## config.mk

```make
export PLATFORM = ihp-sg13g2
export DESIGN_NAME = hamming_disparity_ctrl
export DESIGN_NICKNAME = d
export VERILOG_FILES = /design/src/rtl/hamming_disparity_ctrl.sv
export SDC_FILE = /design/constraint.sdc
export NUM_CORES = 1
export LEC_CHECK = 0
export BUFFER_PORTS_ARGS = -buffer_cell sg13g2_buf_2
export CAP_MARGIN = 20
export CORE_ASPECT_RATIO = 1.25
export CORE_MARGIN = 18
export CORE_UTILIZATION = 55
export DETAILED_ROUTE_END_ITERATION = 8
export PLACE_DENSITY = 0.78
export REMOVE_ABC_BUFFERS = 1
export SKIP_LAST_GASP = 1
export SLEW_MARGIN = 20
export SYNTH_ARGS = -nofsm -noshare
export SYNTH_HDL_FRONTEND = slang
export SYNTH_SLANG_ARGS = --single-unit
```

## constraint.sdc

```tcl
create_clock -name clk -period 4.36 [get_ports clk]
set_clock_uncertainty 0.15 [all_clocks]
set_input_delay 0.872 -clock clk [delete_from_list [all_inputs] [get_ports clk]]
set_output_delay 0.872 -clock clk [all_outputs]
set_load 0.02 [all_outputs]
```

## src/rtl/hamming_disparity_ctrl.sv

```systemverilog
// Winner-take-all disparity search: one shared 32-bit Hamming-distance unit scans a
// buffer of candidate census words against a reference word, one candidate per enabled cycle.
module hamming_disparity_ctrl #(
  parameter int unsigned DEPTH = 8,
  parameter int unsigned IDXW  = 3
) (
  input  logic        clk,
  input  logic        reset,
  input  logic        clk_en,
  input  logic        start,
  input  logic [1:0]  n,
  input  logic [31:0] dataa,
  input  logic [31:0] datab,
  output logic [31:0] result,
  output logic        done
);

  typedef enum logic [1:0] {StIdle, StScan, StFin} state_e;

  localparam logic [1:0] OpLoadRef = 2'd0;
  localparam logic [1:0] OpPush    = 2'd1;
  localparam logic [1:0] OpSearch  = 2'd2;
  localparam logic [1:0] OpClear   = 2'd3;

  state_e            state_q, state_d;
  logic [31:0]       ref_q, ref_d;
  logic [31:0]       entry_q [DEPTH];
  logic [IDXW:0]     count_q, count_d;
  logic [IDXW-1:0]   idx_q, idx_d;
  logic [5:0]        best_cost_q, best_cost_d;
  logic [IDXW-1:0]   best_idx_q, best_idx_d;
  logic [5:0]        thr_q, thr_d;
  logic [31:0]       result_q, result_d;
  logic              done_q;
  logic              wr_en;
  logic [31:0]       diff;
  logic [5:0]        cost;
  logic              unused_datab;

  assign unused_datab = ^datab[31:6];

  // The single Hamming unit, fed by the candidate selected by idx.
  assign diff = ref_q ^ entry_q[idx_q];
  always_comb begin
    cost = 6'd0;
    for (int i = 0; i < 32; i++) begin
      cost = cost + 6'(diff[i]);
    end
  end

  always_comb begin
    state_d     = state_q;
    ref_d       = ref_q;
    count_d     = count_q;
    idx_d       = idx_q;
    best_cost_d = best_cost_q;
    best_idx_d  = best_idx_q;
    thr_d       = thr_q;
    result_d    = result_q;
    wr_en       = 1'b0;
    unique case (state_q)
      StIdle: begin
        if (start) begin
          state_d = StFin;
          unique case (n)
            OpLoadRef: begin
              ref_d       = dataa;
              best_cost_d = 6'd63;
              best_idx_d  = '0;
              result_d    = 32'd0;
            end
            OpPush: begin
              if (count_q < (IDXW + 1)'(DEPTH)) begin
                wr_en    = 1'b1;
                count_d  = count_q + 1'b1;
                result_d = {{(31 - IDXW){1'b0}}, count_d};
              end else begin
                result_d = {1'b1, {(30 - IDXW){1'b0}}, count_q};
              end
            end
            OpSearch: begin
              thr_d       = datab[5:0];
              idx_d       = '0;
              best_cost_d = 6'd63;
              best_idx_d  = '0;
              if (count_q == '0) begin
                result_d = 32'h8000_003F;
              end else begin
                state_d = StScan;
              end
            end
            OpClear: begin
              count_d  = '0;
              result_d = 32'd0;
            end
            default: ;
          endcase
        end
      end
      StScan: begin
        // Strict compare: on a tie the earlier (lower) index is kept.
        if (cost < best_cost_q) begin
          best_cost_d = cost;
          best_idx_d  = idx_q;
        end
        idx_d = idx_q + 1'b1;
        if ({1'b0, idx_q} == count_q - 1'b1) begin
          state_d  = StFin;
          result_d = {(best_cost_d > thr_q), {(15 - IDXW){1'b0}}, best_idx_d, 10'd0,
                      best_cost_d};
        end
      end
      StFin: state_d = StIdle;
      default: state_d = StIdle;
    endcase
  end

  always_ff @(posedge clk) begin
    if (!reset) begin
      state_q     <= StIdle;
      ref_q       <= 32'd0;
      count_q     <= '0;
      idx_q       <= '0;
      best_cost_q <= 6'd63;
      best_idx_q  <= '0;
      thr_q       <= 6'd0;
      result_q    <= 32'd0;
      done_q      <= 1'b0;
    end else if (clk_en) begin
      state_q     <= state_d;
      ref_q       <= ref_d;
      count_q     <= count_d;
      idx_q       <= idx_d;
      best_cost_q <= best_cost_d;
      best_idx_q  <= best_idx_d;
      thr_q       <= thr_d;
      result_q    <= result_d;
      done_q      <= (state_d == StFin);
    end
  end

  // Candidate storage is deliberately not reset; count alone defines validity.
  always_ff @(posedge clk) begin
    if (reset && clk_en && wr_en) begin
      entry_q[count_q[IDXW-1:0]] <= dataa;
    end
  end

  assign result = result_q;
  assign done   = done_q;

endmodule
```

==> results of run 1 <==
## cells in the final DEF, fill, tap and decap left out, types with 5 or more instances in the layout
| master | netlist | final |
|---|---|---|
| buf_4 | 16 | 5 |
| mux4_1 | 50 | 50 |
| buf_8 | 18 | 20 |
| dfrbpq_1 | 325 | 324 |
| or2_1 | 12 | 12 |
| a21oi_1 | 44 | 43 |
| a21oi_2 | 9 | 10 |
| nor2_1 | 51 | 50 |
| nor4_1 | 24 | 20 |
| tielo | 1 | 22 |
| nand4_1 | 13 | 13 |
| nand3b_1 | 8 | 8 |
| nor3_1 | 19 | 19 |
| buf_16 | 12 | 52 |
| buf_2 | 10 | 95 |
| tiehi | 1 | 325 |
| nor4_2 | 1 | 5 |
| a221oi_1 | 10 | 10 |
| a21o_1 | 11 | 11 |
| mux2_1 | 363 | 363 |
| xnor2_1 | 71 | 71 |
| inv_1 | 19 | 19 |
| o21ai_1 | 59 | 59 |
| mux2_2 | 12 | 12 |
| buf_1 | 133 | 224 |
| nand3_1 | 36 | 36 |
| a22oi_1 | 18 | 18 |
| and2_1 | 42 | 42 |
| and3_1 | 7 | 7 |
| nand2b_1 | 19 | 19 |
| nor2b_1 | 14 | 14 |
| xor2_1 | 20 | 20 |
| nand2_1 | 65 | 65 |
## state kept, by name, indices dropped and copies added (netlist names), named ones only
signal and flops:
done 1, ref_q 32, best_cost_q 6, idx_q 3, result 10, entry_q 256, state_q 1, count_q 4
thr_q 6, best_idx_q 3
## worst max-delay path, delay by kind of cell (launching register included)
family	cells	cell delay (ns)
flops	1	0.25
simple gates	9	1.18
buf+inv	8	0.84
compound gates	3	0.36
mux	3	0.52
xor+xnor	6	0.94
## worst min-delay path by stage
| stage | endpoint | slack [ns] | depth (start not counted) | start |
|---|---|---|---|---|
| 5_1_grt | result[1]$_SDFFE_PN0P_ | 0.16 | 2 | result[1]$_SDFFE_PN0P_ |
| 6_report | result[1]$_SDFFE_PN0P_ | 0.14 | 2 | result[1]$_SDFFE_PN0P_ |
| 3_3_place_gp | result[1]$_SDFFE_PN0P_ | 0.13 | 2 | result[1]$_SDFFE_PN0P_ |
| 3_5_place_dp | result[1]$_SDFFE_PN0P_ | 0.13 | 2 | result[1]$_SDFFE_PN0P_ |
| 4_1_cts | result[1]$_SDFFE_PN0P_ | 0.14 | 2 | result[1]$_SDFFE_PN0P_ |
| 2_1_floorplan | best_idx_q[0]$_SDFFE_PN0P_ | 0.13 | 2 | best_idx_q[0]$_SDFFE_PN0P_ |
## per-stage QoR
step           instance area [um2]  hold WS (ns)
2_1_floorplan                33200         0.127
4_1_cts                      38300         0.139
3_3_place_gp                 35800         0.129
3_5_place_dp                 35800         0.132
6_report                     38600         0.138
5_1_grt                      38600         0.156
## cell usage after synthesis, drive strengths merged, types with 4 or more instances
cell type  number
a22oi          18
nand2          68
inv            19
or2            14
or3             4
nand3          36
a221oi         10
xor2           20
nand2b         19
o21ai          59
a21o           12
buf           189
xnor2          71
nand4          13
mux2          375
and2           42
and3            8
nor4           25
mux4           50
nor2           54
nor2b          14
a21oi          53
dfrbpq        325
nor3           23
nand3b          8
## area by class of cell
class                      instances  share of cell area [%]
clock buffer                      58                    6.24
inverter                          19                   0.268
multi-input combinational       1002                    38.1
sequential                       325                    41.2
tie                              347                    6.52
timing repair buffer             338                    7.70
## metal layers
layer / GRT usage [%] / routed length [um] / up-vias
Metal5: 0 / 0 / -
Metal2: 25.0 / 33100 / 5690
Metal3: 13.9 / 23500 / 240
Metal4: 0.206 / 1420 / 0
Metal1: - / - / 6471
## cell families after synthesis
group	synth area share, %
multiplexers	26.5
AND/OR/NAND/NOR	9.25
flip-flops	48.3
buffers and inverters	7.20
AO/OA/AOI/OAI	4.73
XOR/XNOR	4.01
other	0.0440
## timing repair
item / in CTS / in global routing
endpoints found under the setup margin: 11 / 15
hold endpoints to repair: 0 / 0
resized for setup: 5 / 23
pin swaps: 9 / 44
setup buffers: 6 / 26
==> impl_metrics.env, run 1 <==
export IMPL_status="finished, final reports clean"
export IMPL_routedWlPerCell_um=27.8
export IMPL_multi_input_area_um2=14700
export IMPL_hold_viol=0
export IMPL_antenna_cells=0
export IMPL_area_growth_pct=17.2
export IMPL_grt_pass1_vias=12900
export IMPL_synthCells=1538
export IMPL_r2r_end="best_idx_q[1]$_SDFFE_PN0P_"
export IMPL_gp_congestion=0.465
export IMPL_overflow=0
export IMPL_synth_top_area_share_pct=48.3
export IMPL_cp_end_kind="flop"
export IMPL_clock_fmax_mhz=229
export IMPL_die_h_um=310
export IMPL_hold_class="reg2reg"
export IMPL_layout_nets=2153
export IMPL_tapcell_inserted=0
export IMPL_clock_root_buffer="buf_8"
export IMPL_drv_fanout=0
export IMPL_fin_crit_ns=4.36
export IMPL_final_util_pct=65.0
export IMPL_syn_avg_cell_area_um2=21.4
export IMPL_ctsHoldBuffers=0
export IMPL_worstMarginPinSlew_ns=0.878
export IMPL_drive_gt1_share_pct=10.3
export IMPL_critPathRequiredTime_ns=4.40
export IMPL_ys_seq_elements=325
export IMPL_grtUsageTotal_pct=9.51
export IMPL_cp_arrival_ns=4.40
export IMPL_grt_start_max_net_pins=9
export IMPL_maxCapViolCount=0
export IMPL_dr_pass1_iters=5
export IMPL_vias=12400
export IMPL_cts_max_path_buffers=3
export IMPL_place_detailed_hpwl_mm=43.1
export IMPL_rsz0062_at_grt="true"
export IMPL_worst_setup_path_type="reg2reg"
export IMPL_cts_clk_slew_worst_paths_ns=0.03
export IMPL_vias_per_cell=5.94
export IMPL_cp_max_fo=8
export IMPL_fin_crit_sh_pct=99.9
export IMPL_core_um2=59400
export IMPL_start_kind="flop"
export IMPL_cts_tree="built"
export IMPL_io_pins=103
export IMPL_r2r_setup_slack_ns=0.002
export IMPL_cp_endpoint="best_idx_q[1]$_SDFFE_PN0P_"
export IMPL_initial_utilization_pct=55.5
export IMPL_die_w_um=255
export IMPL_n_fill_cell=2703
export IMPL_layoutNonFillerInstCount=2089
export IMPL_cts_buffers=50
export IMPL_rows=72
export IMPL_grt_pass1_wl_mm=90.2
export IMPL_reg2regPathDepth=29
export IMPL_dp_slack_ns=-0.108
export IMPL_finalMaxSlewViolations=0
export IMPL_setup_viol=0
export IMPL_yosys_warnings=1
export IMPL_antenna_left=0
export IMPL_cts_max_level=3
export IMPL_portBuffers=54
export IMPL_cpMostUsedCell="xnor2_1"
export IMPL_setup_ws_ns=0.00248
export IMPL_dp_cells=2001
export IMPL_cts_sinks=325
export IMPL_drc=0
export IMPL_synth_main_ff_cell="dfrbpq_1"
export IMPL_routed_wl_mm=58.0
export IMPL_cpMaxStageDelayCell="dfrbpq_2"
export IMPL_antenna_found_initial=0
export IMPL_netlist_area_um2=33000
export IMPL_fin_setup_tns_ns=0
export IMPL_critPathMaxStageDelay_ns=0.25
export IMPL_synth_seq_area_share_pct=48.3
export IMPL_synth_top_cell_by_area="dfrbpq_1"
export IMPL_max_slew_margin_pct=65.0
export IMPL_seq_area_um2=15900
export IMPL_clock_latency_ns=0.33
export IMPL_dieArea_um2=79000
export IMPL_synth_cell_types=43
export IMPL_drtIter0Drc=627
export IMPL_synthTopCellsByArea="dfrbpq_1 48%, mux2_1 20%, mux4_1 5.8%"
Power of run 1 is left out: the tool's default activity adds up to more than one toggle a clock period on the data nets, which glitch-free logic cannot reach.
==> run 2, diff against run 1 <==
CTS_CLUSTER_SIZE = 5   (was unset)
RECOVER_POWER = 100   (was unset)
==> impl_metrics.env, run 2 (same netlist as run 1, synthesis figures left out) <==
export IMPL_layout_nets=2195
export IMPL_io_pins=103
export IMPL_rsz0062_at_grt="true"
export IMPL_cp_max_fo=5
export IMPL_drv_fanout=1
export IMPL_antenna_found_initial=0
export IMPL_cts_clk_slew_worst_paths_ns=0.02
export IMPL_maxCapViolCount=0
export IMPL_grt_start_max_net_pins=17
export IMPL_cts_max_level=4
export IMPL_cts_max_path_buffers=3
export IMPL_die_h_um=310
export IMPL_cts_buffers=82
export IMPL_hold_viol=0
export IMPL_worstMarginPinSlew_ns=0.805
export IMPL_layout_commonest_cell="mux2_1"
export IMPL_max_slew_margin_pct=67.9
export IMPL_grtUsageTotal_pct=9.95
export IMPL_gp_congestion=0.465
export IMPL_worst_setup_path_type="reg2reg"
export IMPL_final_cell_mix="363 x mux2_1, 325 x tiehi, 324 x dfrbpq_1, 251 x buf_1, 102 x buf_16"
export IMPL_vias_per_cell=6.00
export IMPL_grt_pass1_vias=13200
export IMPL_setup_viol=0
export IMPL_drive_gt1_share_pct=11.4
export IMPL_place_detailed_hpwl_mm=43.1
export IMPL_fin_crit_ns=4.34
export IMPL_clock_fmax_mhz=231
export IMPL_vias=12800
export IMPL_n_fill_cell=2481
export IMPL_routed_wl_mm=60.9
export IMPL_antenna_left=0
export IMPL_final_util_pct=68.6
export IMPL_die_w_um=255
export IMPL_status="finished with violations"
export IMPL_finalMaxSlewViolations=0
export IMPL_min_delay_start="result[1]$_SDFFE_PN0P_"
export IMPL_dr_pass1_iters=5
export IMPL_drc=0
export IMPL_routedWlPerCell_um=28.5
export IMPL_cts_tree="built"
export IMPL_cts_sinks=325
export IMPL_drtIter0Drc=706
export IMPL_portBuffers=54
export IMPL_clock_root_buffer="buf_8"
export IMPL_critPathRequiredTime_ns=4.48
export IMPL_start_kind="flop"
export IMPL_r2r_setup_slack_ns=0.02
export IMPL_hold_class="reg2reg"
export IMPL_tapcell_inserted=0
export IMPL_fin_crit_sh_pct=99.5
export IMPL_antenna_cells=0
export IMPL_dieArea_um2=79000
export IMPL_cpMaxStageDelayCell="or4_1"
export IMPL_grt_pass1_wl_mm=93.8
export IMPL_cpMostUsedCell="xnor2_1"
export IMPL_largest_reg_flops=256
export IMPL_overflow=0
export IMPL_clock_latency_ns=0.40
export IMPL_cp_end_kind="flop"
export IMPL_initial_utilization_pct=55.5
export IMPL_cp_arrival_ns=4.46
export IMPL_rows=72
export IMPL_fin_setup_tns_ns=0
export IMPL_core_um2=59400
export IMPL_ctsHoldBuffers=0
export IMPL_area_growth_pct=23.7
export IMPL_critPathMaxStageDelay_ns=0.27
export IMPL_violations="max-fanout violations"
==> run 2: changes by cell type in the layout (fill, tap and decap cells not counted), sizes merged <==
cell,delta
buf,+49
==> run 2: final cells by class <==
cell class / count / area [um2] / area share, %
Tie cell: 347 / 2520 / 6.17
Timing Repair Buffer: 348 / 3070 / 7.54
Multi-Input combinational cell: 1002 / 14800 / 36.3
Clock buffer: 97 / 4380 / 10.7
Sequential cell: 325 / 15900 / 39.0
Inverter: 19 / 103 / 0.254
==> run 2: worst paths after layout <==
kind,endpoint,cells past startpoint
min reg2reg,result[1]$_SDFFE_PN0P_,2
max reg2reg,result[2]$_SDFFE_PN0P_,28
min,result[1]$_SDFFE_PN0P_,2
max,result[2]$_SDFFE_PN0P_,28
==> run 2: repair_timing <==
item                                    CTS  global route
endpoints found under the setup margin   13            15
pin swaps                                 7            52
setup buffers                             5            38
gates resized for setup                   5            29
==> run 2: worst max-delay path: cells and delay by family, from the launching register on <==
kind            cells  cell delay [ns]
xor+xnor            6             0.78
mux                 3             0.52
simple gates        6             0.93
compound gates      6             0.82
buf+inv             7             0.77
flops               1             0.25
==> run 2: per-layer routing <==
metal	GRT usage, %	wire [um]	vias to the layer above
Metal4	0.276	2120	0
Metal3	14.4	24300	349
Metal2	26.4	34500	5900
Metal5	0	0	-
Metal1	-	-	6581
==> run 2: per-stage QoR <==
stage / setup slack [ns] / cells / area [um2] / hold WS, ns
final: 0.0220 / 2138 / 40800 / 0.136
after global routing: -0.208 / 2138 / 40800 / 0.154
after CTS: 0.0180 / 2103 / 40200 / 0.138
after detailed placement: -0.108 / 2001 / 35800 / 0.132
after global placement: -0.0106 / 2001 / 35800 / 0.129
after floorplan: -1.28 / 1693 / 33200 / 0.127
Power of run 2 is left out for the same reason.
==> run 3, diff against run 2 <==
CORE_ASPECT_RATIO = 1.2   (was 1.25)
==> impl_metrics.env, run 3 (same netlist as run 1, synthesis figures left out) <==
export IMPL_status="finished with violations"
export IMPL_violations="max-fanout violations"
export IMPL_area_growth_pct=22.8
export IMPL_place_detailed_hpwl_mm=42.2
export IMPL_gp_congestion=0.478
export IMPL_tapcell_inserted=0
export IMPL_finalMaxSlewViolations=0
export IMPL_cts_buffers=82
export IMPL_initial_utilization_pct=55.8
export IMPL_largest_reg_flops=256
export IMPL_cts_clk_slew_worst_paths_ns=0.02
export IMPL_io_pins=103
export IMPL_core_um2=59100
export IMPL_clock_latency_ns=0.41
export IMPL_r2r_setup_slack_ns=0.05
export IMPL_rsz0062_at_grt="true"
export IMPL_dr_pass1_iters=5
export IMPL_holdWs_ns=0.130
export IMPL_grt_start_max_net_pins=17
export IMPL_cp_arrival_ns=4.44
export IMPL_drc=0
export IMPL_min_delay_start="result[1]$_SDFFE_PN0P_"
export IMPL_cts_max_path_buffers=3
export IMPL_power_leakage_nw=1500
export IMPL_maxCapViolCount=0
export IMPL_worstMarginPinSlew_ns=1.15
export IMPL_overflow=0
export IMPL_die_w_um=260
export IMPL_final_util_pct=68.6
export IMPL_grt_pass1_wl_mm=93.7
export IMPL_drv_fanout=1
export IMPL_dieArea_um2=78900
export IMPL_layoutNonFillerInstCount=2120
export IMPL_grtUsageTotal_pct=9.96
export IMPL_fin_crit_ns=4.31
export IMPL_portBuffers=54
export IMPL_critPathMaxStageDelay_ns=0.23
export IMPL_hold_viol=0
export IMPL_cpMaxStageDelayCell="dfrbpq_2"
export IMPL_dp_cells=1984
export IMPL_start_kind="flop"
export IMPL_grt_pass1_vias=13200
export IMPL_vias=12700
export IMPL_die_h_um=304
export IMPL_critPathRequiredTime_ns=4.49
export IMPL_max_slew_margin_pct=54.2
export IMPL_fin_setup_tns_ns=0
export IMPL_final_cell_mix="363 x mux2_1, 325 x tiehi, 322 x dfrbpq_1, 229 x buf_1, 97 x buf_16"
export IMPL_routed_wl_mm=60.7
export IMPL_worst_setup_path_type="reg2reg"
export IMPL_drive_gt1_share_pct=11.5
export IMPL_r2r_end="best_cost_q[3]$_SDFFE_PN1P_"
export IMPL_drtIter0Drc=639
export IMPL_cp_end_kind="flop"
export IMPL_layout_nets=2177
export IMPL_hold_class="reg2reg"
export IMPL_routedWlPerCell_um=28.6
export IMPL_cp_max_fo=8
export IMPL_cellPowerDensity_nw_per_um2=386
export IMPL_cpMostUsedCell="buf_2"
export IMPL_antenna_left=0
export IMPL_fin_crit_sh_pct=98.8
export IMPL_cts_max_level=4
export IMPL_cts_sinks=325
export IMPL_whs_endpoint="result[1]$_SDFFE_PN0P_"
export IMPL_ir_worst_vdd_v=0.0323
export IMPL_vias_per_cell=6.01
export IMPL_antenna_found_initial=0
export IMPL_reg2regPathDepth=29
export IMPL_rows=70
export IMPL_antenna_cells=0
export IMPL_clock_root_buffer="buf_8"
export IMPL_setup_viol=0
export IMPL_hold_depth=2
export IMPL_layout_commonest_cell="mux2_1"
export IMPL_clock_fmax_mhz=232
export IMPL_cts_tree="built"
==> run 3: changes by cell type in the layout (fill, tap and decap cells not counted), sizes merged <==
cell	previous run	this run
buf	445	427
==> run 3: layer usage <==
layer   global-route usage, %  wire (um)  part of all wire [%]
Metal5                      0          0                     0
Metal4                  0.305       2290                   3.8
Metal3                   14.8      25000                    41
Metal2                   26.0      33400                    55
==> run 3: worst max-delay path, delay by kind of cell (launching register included) <==
kind | cells | cell delay, ns
buffers and inverters | 8 | 0.94
DFF | 1 | 0.23
muxes | 2 | 0.38
AOI/OAI and AO/OA | 6 | 0.73
and+or+nand+nor | 10 | 1.26
xor gates and xnor gates | 3 | 0.50
==> run 3: how the worst max path moves through the flow <==
stage                                  endpoint  from  depth (start not counted)
floorplan                result[2]$_SDFFE_PN0P_  flop                         21
global placement     best_idx_q[1]$_SDFFE_PN0P_  flop                         23
detailed placement   best_idx_q[1]$_SDFFE_PN0P_  flop                         26
CTS                  best_idx_q[1]$_SDFFE_PN0P_  flop                         27
global route        best_cost_q[3]$_SDFFE_PN1P_  flop                         29
finish              best_cost_q[3]$_SDFFE_PN1P_  flop                         29
==> run 3: final cells by class <==
class / instances / area [um2]
multi-input cells: 1002 / 14700
flip-flops and latches: 325 / 15900
inverters: 19 / 103
clock buffers: 97 / 4380
repair buffers: 330 / 2870
tie cells: 347 / 2520
fillers: 2448 / 18600
==> run 3: repair_timing <==
| action | in CTS | in global routing |
|---|---|---|
| hold buffers | 0 | 0 |
| hold endpoints to repair | 0 | 0 |
| cloned | 0 | 0 |
| gates resized for setup | 5 | 37 |
| setup buffers | 9 | 30 |
| setup endpoints to repair | 15 | 17 |
| pin swaps | 8 | 60 |
==> run 3: where the power goes <==
part | switching [mW] | internal (mW)
registers | 0.0400 | 4.17
logic | 3.75 | 3.27
clock network | 1.19 | 3.20
total | 4.98 | 10.6
==> run 3: metrics by stage <==
stage	area, um2	power [mW]	setup WS (ns)
global placement	35600	10.3	-0.0182
finish	40500	15.6	0.0537
global route	40500	16.4	-0.179
CTS	40100	15.0	0.00260
floorplan	33200	8.58	-1.28
detailed placement	35600	10.5	-0.141
(Power assumes the default switching activity.)
